===== config.mk =====
export PLATFORM = asap7
export DESIGN_NAME = mem_arbiter_ctrl
export DESIGN_NICKNAME = d
export VERILOG_FILES = /design/src/rtl/mem_arbiter_ctrl.sv
export SDC_FILE = /design/constraint.sdc
export NUM_CORES = 1
export LEC_CHECK = 0
export BUFFER_PORTS_ARGS = -buffer_cell BUFx2_ASAP7_75t_R
export CAP_MARGIN = 30
export CORE_MARGIN = 1.2
export CORE_UTILIZATION = 51
export CORNER = TC
export DETAILED_ROUTE_END_ITERATION = 8
export PLACE_DENSITY_LB_ADDON = 0.3
export REMOVE_ABC_BUFFERS = 1
export SYNTH_ARGS = -nofsm -noshare
export SYNTH_HDL_FRONTEND = slang
export SYNTH_SLANG_ARGS = --single-unit

===== constraint.sdc =====
# times in ps, capacitances in fF
create_clock -name clk -period 360 [get_ports clk]
set_clock_uncertainty 5 [all_clocks]
set_input_delay 36 -clock clk [delete_from_list [all_inputs] [get_ports clk]]
set_output_delay 36 -clock clk [all_outputs]
set_load 1 [all_outputs]

===== src/rtl/mem_arbiter_ctrl.sv =====
`default_nettype none
// ============================================================================
// Module   : mem_arbiter_ctrl
// Brief    : Byte-serial memory controller arbitrating instruction fetch and
//            load/store traffic onto a single-byte RAM/IO port. Performs
//            FETCH_BYTES fetch bursts, 1/2/4-byte loads and stores, aborts
//            speculative reads on flush and stalls IO stores on a full sink.
// Options  : RR_ARB_EN - round-robin arbitration between fetch and LSB
//            (default build: LSB has fixed priority).
// Revision : 1.0 - initial release
// ============================================================================
module mem_arbiter_ctrl #(
  parameter int         ADDR_W      = 32,
  parameter int         FETCH_BYTES = 4,
  parameter int         CNT_W       = 5,
  parameter logic [1:0] IO_HI       = 2'b11
) (
  input  logic                     clk,
  input  logic                     rst,
  input  logic                     rdy,
  input  logic                     flush,
  input  logic                     if_req,
  input  logic [ADDR_W-1:0]        if_addr,
  output logic                     if_valid,
  output logic [8*FETCH_BYTES-1:0] if_data,
  input  logic                     lsb_req,
  input  logic                     lsb_we,
  input  logic [1:0]               lsb_size,
  input  logic [ADDR_W-1:0]        lsb_addr,
  input  logic [31:0]              lsb_wdata,
  output logic                     lsb_done,
  output logic [31:0]              lsb_rdata,
  input  logic                     io_buffer_full,
  output logic [ADDR_W-1:0]        mem_a,
  output logic                     mem_wr,
  output logic [7:0]               mem_dout,
  input  logic [7:0]               mem_din,
  output logic                     busy
);

  typedef enum logic [2:0] {
    S_IDLE    = 3'd0,
    S_FETCH   = 3'd1,
    S_LOAD    = 3'd2,
    S_STORE   = 3'd3,
    S_IO_WAIT = 3'd4,
    S_DONE    = 3'd5
  } state_t;

  localparam int               c_line_w    = 8 * FETCH_BYTES;
  localparam logic [CNT_W-1:0] c_fetch_len = CNT_W'(FETCH_BYTES);
  localparam logic [CNT_W-1:0] c_one       = CNT_W'(1);

  state_t              r_state, w_state;
  logic [CNT_W-1:0]    r_cnt, w_cnt;
  logic [CNT_W-1:0]    r_len, w_len;
  logic [ADDR_W-1:0]   r_base, w_base;
  logic [31:0]         r_wdata, w_wdata;
  logic                r_is_io, w_is_io;
  logic [ADDR_W-1:0]   r_mem_a, w_mem_a;
  logic                r_mem_wr, w_mem_wr;
  logic [7:0]          r_mem_dout, w_mem_dout;
  logic                r_if_valid, w_if_valid;
  logic                r_lsb_done, w_lsb_done;
  logic [c_line_w-1:0] r_if_data, w_if_data;
  logic [31:0]         r_lsb_rdata, w_lsb_rdata;

  logic [CNT_W-1:0]    w_lsb_len;
  logic [CNT_W-1:0]    w_slot;
  logic [ADDR_W-1:0]   w_addr;
  logic [7:0]          w_store_byte;
  logic                w_pick_lsb;

  // Byte i of a burst lives at base+i; the sum wraps at the address width.
  assign w_addr = r_base + ADDR_W'(r_cnt);
  // mem_din always answers the address issued one enabled edge earlier.
  assign w_slot = r_cnt - c_one;

`ifdef RR_ARB_EN
  logic r_last_lsb;

  assign w_pick_lsb = !(if_req && r_last_lsb);

  // Remember the last winner so that a tie alternates; starts as "fetch".
  always_ff @(posedge clk or negedge rst) begin
    if (!rst) begin
      r_last_lsb <= 1'b0;
    end else if (rdy && (r_state == S_IDLE) && (w_state != S_IDLE)) begin
      r_last_lsb <= (w_state != S_FETCH);
    end
  end
`else
  assign w_pick_lsb = 1'b1;
`endif

  // Decode the requested access size; size 3 behaves like a word.
  always_comb begin
    case (lsb_size)
      2'd0:    w_lsb_len = CNT_W'(1);
      2'd1:    w_lsb_len = CNT_W'(2);
      default: w_lsb_len = CNT_W'(4);
    endcase
  end

  // Select the store byte addressed by the running byte counter.
  always_comb begin
    case (r_cnt[1:0])
      2'd0:    w_store_byte = r_wdata[7:0];
      2'd1:    w_store_byte = r_wdata[15:8];
      2'd2:    w_store_byte = r_wdata[23:16];
      default: w_store_byte = r_wdata[31:24];
    endcase
  end

  // Next-state and datapath: arbitration, byte issue and byte capture.
  always_comb begin
    w_state     = r_state;
    w_cnt       = r_cnt;
    w_len       = r_len;
    w_base      = r_base;
    w_wdata     = r_wdata;
    w_is_io     = r_is_io;
    w_mem_a     = r_mem_a;
    w_mem_wr    = 1'b0;
    w_mem_dout  = r_mem_dout;
    w_if_valid  = 1'b0;
    w_lsb_done  = 1'b0;
    w_if_data   = r_if_data;
    w_lsb_rdata = r_lsb_rdata;

    case (r_state)
      S_IDLE: begin
        if (!flush) begin
          if (lsb_req && w_pick_lsb) begin
            w_base  = lsb_addr;
            w_wdata = lsb_wdata;
            w_is_io = (lsb_addr[17:16] == IO_HI);
            w_cnt   = '0;
            if (lsb_we) begin
              w_state = S_STORE;
              w_len   = w_lsb_len;
            end else begin
              // IO reads have side effects, so only one byte is ever read.
              w_state     = S_LOAD;
              w_len       = w_is_io ? c_one : w_lsb_len;
              w_lsb_rdata = '0;
            end
          end else if (if_req) begin
            w_state = S_FETCH;
            w_base  = if_addr;
            w_len   = c_fetch_len;
            w_cnt   = '0;
          end
        end
      end

      S_FETCH, S_LOAD: begin
        if (flush) begin
          w_state = S_IDLE;
        end else begin
          if (r_cnt != '0) begin
            if (r_state == S_FETCH) begin
              for (int b = 0; b < FETCH_BYTES; b++) begin
                if (w_slot == CNT_W'(b)) w_if_data[8*b +: 8] = mem_din;
              end
            end else begin
              for (int b = 0; b < 4; b++) begin
                if (w_slot == CNT_W'(b)) w_lsb_rdata[8*b +: 8] = mem_din;
              end
            end
          end
          if (r_cnt < r_len) begin
            w_mem_a = w_addr;
            w_cnt   = r_cnt + c_one;
          end else begin
            w_state = S_DONE;
            if (r_state == S_FETCH) w_if_valid = 1'b1;
            else                    w_lsb_done = 1'b1;
          end
        end
      end

      S_STORE: begin
        if (r_cnt < r_len) begin
          if (r_is_io && io_buffer_full) begin
            w_state = S_IO_WAIT;
          end else begin
            w_mem_a    = w_addr;
            w_mem_wr   = 1'b1;
            w_mem_dout = w_store_byte;
            w_cnt      = r_cnt + c_one;
          end
        end else begin
          w_state    = S_DONE;
          w_lsb_done = 1'b1;
        end
      end

      S_IO_WAIT: begin
        if (!io_buffer_full) w_state = S_STORE;
      end

      S_DONE: begin
        w_state = S_IDLE;
      end

      default: begin
        w_state = S_IDLE;
      end
    endcase
  end

  // State register; rdy low freezes the machine.
  always_ff @(posedge clk or negedge rst) begin
    if (!rst) begin
      r_state <= S_IDLE;
    end else if (rdy) begin
      r_state <= w_state;
    end
  end

  // Datapath registers; rdy low freezes everything including mem_a.
  always_ff @(posedge clk or negedge rst) begin
    if (!rst) begin
      r_cnt       <= '0;
      r_len       <= '0;
      r_base      <= '0;
      r_wdata     <= '0;
      r_is_io     <= 1'b0;
      r_mem_a     <= '0;
      r_mem_wr    <= 1'b0;
      r_mem_dout  <= '0;
      r_if_valid  <= 1'b0;
      r_lsb_done  <= 1'b0;
      r_if_data   <= '0;
      r_lsb_rdata <= '0;
    end else if (rdy) begin
      r_cnt       <= w_cnt;
      r_len       <= w_len;
      r_base      <= w_base;
      r_wdata     <= w_wdata;
      r_is_io     <= w_is_io;
      r_mem_a     <= w_mem_a;
      r_mem_wr    <= w_mem_wr;
      r_mem_dout  <= w_mem_dout;
      r_if_valid  <= w_if_valid;
      r_lsb_done  <= w_lsb_done;
      r_if_data   <= w_if_data;
      r_lsb_rdata <= w_lsb_rdata;
    end
  end

  assign mem_a     = r_mem_a;
  // A frozen controller must never let a held write strobe repeat.
  assign mem_wr    = r_mem_wr & rdy;
  assign mem_dout  = r_mem_dout;
  assign if_valid  = r_if_valid;
  assign if_data   = r_if_data;
  assign lsb_done  = r_lsb_done;
  assign lsb_rdata = r_lsb_rdata;
  assign busy      = (r_state != S_IDLE);

endmodule
`default_nettype wire


==> flow_metrics.env, run 1 <==
export IMPL_status="finished, final reports clean"
export IMPL_hold_path_class="primary input to flip-flop"
export IMPL_initial_core_util=0.518
export IMPL_peakVddDrop_v=0.00732
export IMPL_io_pins=222
export IMPL_tns_ps=0
export IMPL_ys_ff_latch=183
export IMPL_drt_wirelength_per_cell_um=1.97
export IMPL_route_detailed_drc=0
export IMPL_synth_comb_area_leader="compound AO/OA/AOI/OAI gates"
export IMPL_worstPathArrival_ps=411
export IMPL_syn_avg_cell_area_um2=0.142
export IMPL_gp_congestion=0.559
export IMPL_path_class="flip-flop to flip-flop"
export IMPL_overflow=0
export IMPL_hold_ws_ps=2.72
export IMPL_ys_top_cells_by_count="DFFASRHQNx1, INVx1, AO21x1"
export IMPL_powerDensity_nw_per_um2=18600
export IMPL_synth_seq_area_share=0.458
export IMPL_drt_iter0_drc=289
export IMPL_clk_insertion_delay_late_ps=87
export IMPL_grt_pass1_wl_um=5560
export IMPL_rsz0062_at_grt="no"
export IMPL_synth_cell_type_count=41
export IMPL_fin_crit_sh=0.969
export IMPL_track_usage=0.110
export IMPL_dieArea_um2=385
export IMPL_ys_warnings_count=1
export IMPL_drt_pass1_iterations=4
export IMPL_finalSetupViolations=0
export IMPL_cap_violations=0
export IMPL_nets=1759
export IMPL_worstMarginPinSlew_ps=137
export IMPL_cp_max_fo=15
export IMPL_coreArea_um2=292
export IMPL_wirelength_um=3520
export IMPL_port_buffers=221
export IMPL_die_w_um=19.6
export IMPL_nFillCells=1501
export IMPL_grt_pass1_vias=11000
export IMPL_diodes=0
export IMPL_cts_root_buffer="BUFx4"
export IMPL_area_growth_pct=30.3
export IMPL_cts_buffer_depth=2
export IMPL_cts_htree_levels=4
export IMPL_fmax_mhz=2870
export IMPL_clk_pin_slew_ps=19
export IMPL_async_reset_ff_frac=1.00
export IMPL_netlist_area_um2=151
export IMPL_layout_drive_gt1_share=0.417
export IMPL_relSlewSlack=0.570
export IMPL_post_drt_via_cell_ratio=6.63
export IMPL_ys_flop_type="DFFASRHQNx1"
export IMPL_p_total_uw=3670
export IMPL_rows=63
export IMPL_grt_start_max_net_pins=70
export IMPL_hpwl_um=2450
export IMPL_synth_top_cell_by_area="DFFASRHQNx1"
export IMPL_hold_viol_final=0
export IMPL_dr_total_vias=11800
export IMPL_synthTopCellsByArea="DFFASRHQNx1, AO21x1, OA21x2"
export IMPL_ant_nets=0
export IMPL_crit_required_ps=422
export IMPL_netlist_area_leader_share=0.458
export IMPL_yosysMostFrequentCell="DFFASRHQNx1"
export IMPL_layout_setup_ws_ps=11.0
export IMPL_synth_simple_area_share=0.168
export IMPL_synthCells=1070
export IMPL_synth_compound_area_frac=0.251
export IMPL_die_height_um=19.6
export IMPL_fin_util=0.676
export IMPL_cp_end_kind="flip-flop"
export IMPL_clock_sinks=183
export IMPL_pre_cts_slack_ps=9.48
export IMPL_crit_path_start_kind="flip-flop"
export IMPL_yosys_area_share_adder=0.00221
export IMPL_yosys_area_share_xor_xnor=0.0334
export IMPL_cts_tree="done"
export IMPL_numCtsBuffers=17
export IMPL_period_minus_slack_ps=349
export IMPL_slew_violations=0
export IMPL_power_leakage_uw=0.139
-- metal layers --
metal | vias up | GRT usage | wire length [µm]
M2 | 6360 | 0.263 | 1270
M1 | 4467 | - | -
M4 | 136 | 0.0234 | 390
M3 | 859 | 0.219 | 1700
M5 | 0 | 0.0353 | 157
M7 | - | 0 | 0
M6 | 0 | 0 | 0
-- logic make-up after synthesis --
kind of cell	count (synthesis)
AOI/OAI and AO/OA	335
xor gates and xnor gates	31
and+or+nand+nor	281
buffers and inverters	237
other	1
adders and majority gates	2
DFF	183
-- stage by stage --
stage                     cells  area [µm²]
after floorplan            1179         153
after global placement     1571         178
after detailed placement   1571         178
after CTS                  1770         196
after global routing       1783         197
final                      1783         197
-- repair_timing --
action,in CTS,in global routing
setup endpoints to repair,0,12
hold buffers,167,13
endpoints found under the hold margin,194,9
setup buffers,0,0
-- flip-flops by register name, indices dropped and copies added, names as in the netlist --
signal     flops
if_data       32
lsb_rdata     32
mem_a         32
r_base        32
r_wdata       32
mem_dout       8
r_cnt          5
r_len          3
r_state        3
if_valid       1
lsb_done       1
r_is_io        1
r_mem_wr       1
-- final timing paths --
| path | startpoint | end | slack, ps | cells past startpoint |
|---|---|---|---|---|
| max | r_cnt[1] | mem_a[10] | 11 | 8 |
| min | lsb_addr[18] | r_base[18] | 3 | 4 |
| max reg2reg | r_cnt[1] | mem_a[10] | 11 | 8 |
| min reg2reg | lsb_done | lsb_done | 52 | 1 |
| max in group asynchronous | rst | if_data[18] | 264 | 5 |
| min in group asynchronous | rst | r_cnt[0] | 18 | 5 |
-- layout make-up --
class / count / area, µm² / area share
Sequential cell: 183 / 69.4 / 0.351
Clock buffer: 21 / 4.05 / 0.0205
Tie cell: 183 / 8.00 / 0.0406
Timing Repair Buffer: 446 / 34.4 / 0.174
Clock inverter: 11 / 1.90 / 0.00960
Tap cell: 126 / 3.67 / 0.0186
Inverter: 164 / 7.22 / 0.0366
Multi-Input combinational cell: 649 / 68.8 / 0.349
-- power by group --
part           switching, µW  total, µW  internal [µW]
logic                    908       1910           1000
clock network            251        504            253
registers                235       1260           1020
-- worst max-delay path: stages (launching register included) --
cell	delay, ps
DFFASRHQNx1	69
INVx2	19
BUFx4f	34
OAI22x1	19
AO22x1	38
AND2x2	40
NAND2x1	26
BUFx3	37
OA21x2	33
-- placed cells by master (no fill, tap or decap), drive strengths merged, types with 4 or more instances in the layout --
cell type  instances
OAI22              4
XNOR2             28
AO22               5
NAND2             49
OR5                6
AOI211             5
INV              172
AO21             156
OR3               27
AND4               7
OR2               13
AOI21             13
OR4               16
DFFASRHQN        183
AND3              30
BUF              467
AND2              38
TIEHI            183
OAI21             22
OA211              9
AO31              33
NOR2              92
OA21              82
Power figures use the tool's default switching activity.
==> run 2: changes to the inputs <==
- CORE_MARGIN: 1.2 -> not set
- SLEW_MARGIN: not set -> 20
- TNS_END_PERCENT: not set -> 5
==> run 2 against run 1 <==
Sequential power about the same. Final area up 0.47%. Clock power down 3%. Critical path depth down 1. Sequential share of layout area down 0.16 points. Sequential cell count unchanged. Die area down 4.0%. Largest cell class unchanged. First-iteration DRC count up 38%. Worst hold slack better by 1.1 ps. Final cell count up 0.95%. Setup slack worse by 0.71 ps. Utilization up 0.31 points.
==> flow_metrics.env, run 2 (synthesized netlist as in run 1, its figures left out) <==
export IMPL_area_growth_pct=31.0
export IMPL_cpPeakStageDelay_ps=89
export IMPL_rr_startpoint="r_cnt[2]"
export IMPL_min_path_cells=4
export IMPL_grt_pass1_vias=11000
export IMPL_io_pins=222
export IMPL_status="finished, final reports clean"
export IMPL_layout_drive_gt1_share=0.423
export IMPL_relSlewSlack=0.560
export IMPL_fin_crit_sh=0.971
export IMPL_fmax_mhz=2860
export IMPL_hold_path_class="primary input to flip-flop"
export IMPL_netSwitchingPower_uw=1400
export IMPL_drt_wirelength_per_cell_um=1.89
export IMPL_wirelength_um=3410
export IMPL_dpl_cell_area_um2=178
export IMPL_clock_power_share=0.134
export IMPL_cts_setup_buffers=0
export IMPL_crit_path_start_kind="flip-flop"
export IMPL_worstMarginPinSlew_ps=141
export IMPL_cts_tree="done"
export IMPL_route_detailed_drc=0
export IMPL_drt_pass1_iterations=4
export IMPL_finalInstanceArea_um2=198
export IMPL_initial_core_util=0.518
export IMPL_crit_buf_inv=2
export IMPL_numCtsBuffers=17
export IMPL_grt_pass1_wl_um=5450
export IMPL_cts_buffer_depth=2
export IMPL_crit_required_ps=423
export IMPL_cap_violations=0
export IMPL_hold_path_startpoint="mem_din[7]"
export IMPL_dieArea_um2=370
export IMPL_diodes=0
export IMPL_hpwl_um=2380
export IMPL_nets=1776
export IMPL_power_leakage_uw=0.139
export IMPL_path_class="flip-flop to flip-flop"
export IMPL_clk_insertion_delay_late_ps=88
export IMPL_worst_path_max_delay_cell="DFFASRHQNx1"
export IMPL_overflow=0
export IMPL_dr_total_vias=11800
export IMPL_clk_pin_slew_ps=20
export IMPL_cp_max_fo=35
export IMPL_path_cells="BUFx3, OR4x1, AND3x1, NOR2x1, BUFx6f, AO31x2, OA21x2"
export IMPL_hold_end="lsb_rdata[15]"
export IMPL_tns_ps=0
export IMPL_final_cell_mix="BUFx2, DFFASRHQNx1, TIEHIx1"
export IMPL_swShare=0.383
export IMPL_critical_path_top_delay_family="flip-flops"
export IMPL_worstPathArrival_ps=412
export IMPL_final_cell_count_no_fill=1800
export IMPL_track_usage=0.113
export IMPL_die_w_um=19.2
export IMPL_post_drt_via_cell_ratio=6.55
export IMPL_hold_viol_final=0
export IMPL_clock_sinks=183
export IMPL_p_seq_frac=0.343
export IMPL_p_total_uw=3660
export IMPL_coreArea_um2=292
export IMPL_period_minus_slack_ps=350
export IMPL_final_common_cell="BUFx2"
export IMPL_powerDensity_nw_per_um2=18500
export IMPL_slew_violations=0
export IMPL_rsz0062_at_grt="no"
export IMPL_cts_htree_levels=4
export IMPL_p_int_uw=2260
export IMPL_drt_iter0_drc=400
export IMPL_rows=63
export IMPL_grt_start_max_net_pins=67
export IMPL_r2r_end="r_base[1]"
export IMPL_gp_congestion=0.551
export IMPL_cp_end_kind="flip-flop"
export IMPL_cts_root_buffer="BUFx4"
export IMPL_finalSetupViolations=0
export IMPL_ant_nets=0
export IMPL_die_height_um=19.2
export IMPL_hold_ws_ps=3.85
export IMPL_r2r_setup_slack_ps=10
export IMPL_peakVddDrop_v=0.00732
export IMPL_port_buffers=221
export IMPL_r2r_worst_path_cells=7
export IMPL_pwr_share_comb=0.523
export IMPL_place_inst=1571
-- run 2: worst max-delay path by stage --
stage	startpoint	to	slack, ps	cells after the start
after floorplan	r_cnt[1]	r_base[0]	-306	6
after global placement	r_cnt[1]	mem_a[28]	27	8
after detailed placement	r_cnt[0]	r_cnt[1]	25	8
after CTS	r_cnt[1]	mem_a[25]	21	7
after global routing	r_cnt[2]	r_base[6]	5	7
final	r_cnt[2]	r_base[1]	10	7
-- run 2: tightest hold or removal path: cells and delay by family --
kind | cells | cell delay, ps
buf+inv | 2 | 35
compound gates | 1 | 21
simple gates | 1 | 20
-- run 2: metal layers --
metal / wire, µm / global-route usage / up-vias
M1: - / - / 4499
M5: 101 / 0.0259 / 0
M6: 0 / 0 / 0
M4: 414 / 0.0293 / 126
M3: 1670 / 0.231 / 814
M2: 1220 / 0.270 / 6358
M7: 0 / 0 / -
-- run 2: timing repair --
| action | 4_1_cts | 5_1_grt |
|---|---|---|
| hold buffers | 188 | 7 |
| gates resized for setup | 0 | 0 |
| hold endpoints to repair | 180 | 5 |
-- run 2: stage by stage --
| step | utilization | setup WS (ps) |
|---|---|---|
| after global placement | 0.609 | 27.0 |
| after global routing | 0.679 | 5.37 |
| after detailed placement | 0.609 | 25.2 |
| final | 0.679 | 10.3 |
| after CTS | 0.675 | 21.2 |
| after floorplan | - | -306 |
-- run 2: power by group through the flow --
stage	Sequential, µW	Clock [µW]	Combinational, µW
after CTS	1260	493	1910
after floorplan	1270	0	1320
after global routing	1270	508	2010
final	1260	489	1920
after detailed placement	1270	0	1810
after global placement	1270	0	1790
-- run 2: cell type report --
type	count	area (µm²)
clock buffer	18	3.54
clock inverter	14	2.04
fill	1541	93.8
inverter	164	7.22
multi-input combinational	649	68.8
sequential	183	69.4
tap	126	3.67
tie	183	8.00
timing repair buffer	463	35.6
==> run 3: changes to the inputs <==
- MAX_ROUTING_LAYER: not set -> M5
==> run 3 against run 2 <==
Critical path depth unchanged. Critical path type unchanged. Die area unchanged. Sequential power hardly changed. Utilization grew 0.085 points. Largest power group unchanged. Setup slack gained 7.9 ps. Final area up 0.12%.
==> flow_metrics.env, run 3 (synthesized netlist as in run 1, its figures left out) <==
export IMPL_status="finished, final reports clean"
export IMPL_relSlewSlack=0.560
export IMPL_cts_root_buffer="BUFx4"
export IMPL_track_usage=0.148
export IMPL_finalInstanceArea_um2=199
export IMPL_crit_path_start_kind="flip-flop"
export IMPL_hold_path_class="primary input to flip-flop"
export IMPL_min_path_cells=4
export IMPL_cts_tree="done"
export IMPL_path_class="flip-flop to flip-flop"
export IMPL_die_height_um=19.2
export IMPL_wl_m4_um=391
export IMPL_grt_use_m4=0.0302
export IMPL_gp_congestion=0.606
export IMPL_nets=1769
export IMPL_die_w_um=19.2
export IMPL_cts_buffer_depth=2
export IMPL_route_detailed_drc=0
export IMPL_grt_pass1_wl_um=5450
export IMPL_seq_area_um2=69.4
export IMPL_ant_nets=0
export IMPL_m3_usage=0.228
export IMPL_layout_drive_gt1_share=0.421
export IMPL_wl_m2_um=1240
export IMPL_final_cell_mix="BUFx2, DFFASRHQNx1, TIEHIx1"
export IMPL_overflow=0
export IMPL_netSwitchingPower_uw=1400
export IMPL_port_buffers=221
export IMPL_dieArea_um2=370
export IMPL_cpPeakStageDelay_ps=90
export IMPL_diodes=0
export IMPL_slew_violations=0
export IMPL_nFillCells=1540
export IMPL_cts_resized=0
export IMPL_critical_path_top_delay_family="flip-flops"
export IMPL_numCtsBuffers=17
export IMPL_worstPathArrival_ps=404
export IMPL_hold_buffers=181
export IMPL_cp_num_cells=7
export IMPL_swShare=0.383
export IMPL_clock_power_share=0.134
export IMPL_clk_insertion_delay_late_ps=88
export IMPL_dpl_cell_area_um2=178
export IMPL_fin_crit_sh=0.950
export IMPL_p_seq_frac=0.343
export IMPL_peakVddDrop_v=0.00938
export IMPL_grt_start_max_net_pins=67
export IMPL_clk_pin_slew_ps=20
export IMPL_pwr_share_comb=0.522
export IMPL_cap_violations=0
export IMPL_drt_iter0_drc=281
export IMPL_cts_setup_buffers=0
export IMPL_grt_busiest_layer="M2"
export IMPL_initial_core_util=0.518
export IMPL_clock_sinks=183
export IMPL_io_pins=222
export IMPL_powerDensity_nw_per_um2=18500
export IMPL_power_leakage_uw=0.138
export IMPL_place_inst=1571
export IMPL_crit_buf_inv=2
export IMPL_grt_pass1_vias=11100
export IMPL_cp_end_kind="flip-flop"
export IMPL_worstMarginPinSlew_ps=141
export IMPL_worst_path_max_delay_cell="DFFASRHQNx1"
export IMPL_wirelength_um=3420
export IMPL_rsz0062_at_grt="no"
export IMPL_hold_viol_final=0
export IMPL_post_drt_via_cell_ratio=6.53
export IMPL_cp_max_fo=35
export IMPL_cts_htree_levels=4
export IMPL_path_cells="BUFx3, OR4x1, AND3x1, NOR2x1, BUFx6f, AO31x2, OA21x2"
export IMPL_p_int_uw=2260
export IMPL_dr_total_vias=11700
export IMPL_drt_wirelength_per_cell_um=1.91
export IMPL_coreArea_um2=292
export IMPL_area_growth_pct=31.1
export IMPL_period_minus_slack_ps=342
export IMPL_grt_util_m2=0.270
export IMPL_hpwl_um=2390
export IMPL_m3_length_um=1670
export IMPL_drt_pass1_iterations=4
export IMPL_final_common_cell="BUFx2"
export IMPL_final_cell_count_no_fill=1793
export IMPL_multi_input_area_um2=68.8
export IMPL_finalSetupViolations=0
export IMPL_r2r_worst_path_cells=7
export IMPL_fmax_mhz=2930
export IMPL_rows=63
export IMPL_crit_required_ps=423
-- run 3: metrics by stage --
| stage | worst slack [ps] | hold WS [ps] | util | power (µW) | setup TNS [ps] |
|---|---|---|---|---|---|
| 2_1_floorplan | -306 | 9.84 | - | 2590 | -24100 |
| 3_3_place_gp | 27.0 | 50.3 | 0.609 | 3060 | 0 |
| 3_5_place_dp | 24.1 | 50.2 | 0.609 | 3080 | 0 |
| 4_1_cts | 21.3 | 0.0410 | 0.676 | 3660 | 0 |
| 5_1_grt | 7.41 | 0.298 | 0.680 | 3790 | 0 |
| 6_report | 18.2 | 3.66 | 0.680 | 3660 | 0 |
-- run 3: layer usage --
layer  up-vias  part of all wire
M7           -                 0
M6           0                 0
M5           0             0.035
M4         132              0.11
M3         784              0.49
M2        6300              0.36
M1        4485                 -
-- run 3: area by class of cell --
cell class | count | share of cell area
flip-flops and latches | 183 | 0.349
multi-input cells | 649 | 0.347
repair buffers | 456 | 0.177
tie cells | 183 | 0.0403
inverters | 164 | 0.0363
well taps | 126 | 0.0185
clock buffers | 18 | 0.0178
clock inverters | 14 | 0.0144
-- run 3: worst register-to-register path: cells and delay by family (launching register included) --
kind / cells / stage delay (ps)
flip-flops: 1 / 90
buffers and inverters: 2 / 85
AND/OR/NAND/NOR: 3 / 82
AO/OA/AOI/OAI: 2 / 61
-- run 3: power by group through the flow --
stage	combinational, µW	sequential [µW]	clock (µW)
floorplan	1320	1270	0
CTS	1910	1260	494
global route	2000	1270	512
global placement	1790	1270	0
detailed placement	1810	1270	0
finish	1910	1260	492
-- run 3: final timing paths --
check	startpoint	end	slack [ps]
min	lsb_addr[17]	r_base[17]	4
min reg2reg	lsb_done	lsb_done	52
min in group asynchronous	rst	r_cnt[4]	6
max in group asynchronous	rst	if_data[22]	233
max	r_cnt[2]	r_base[4]	18
max reg2reg	r_cnt[2]	r_base[4]	18
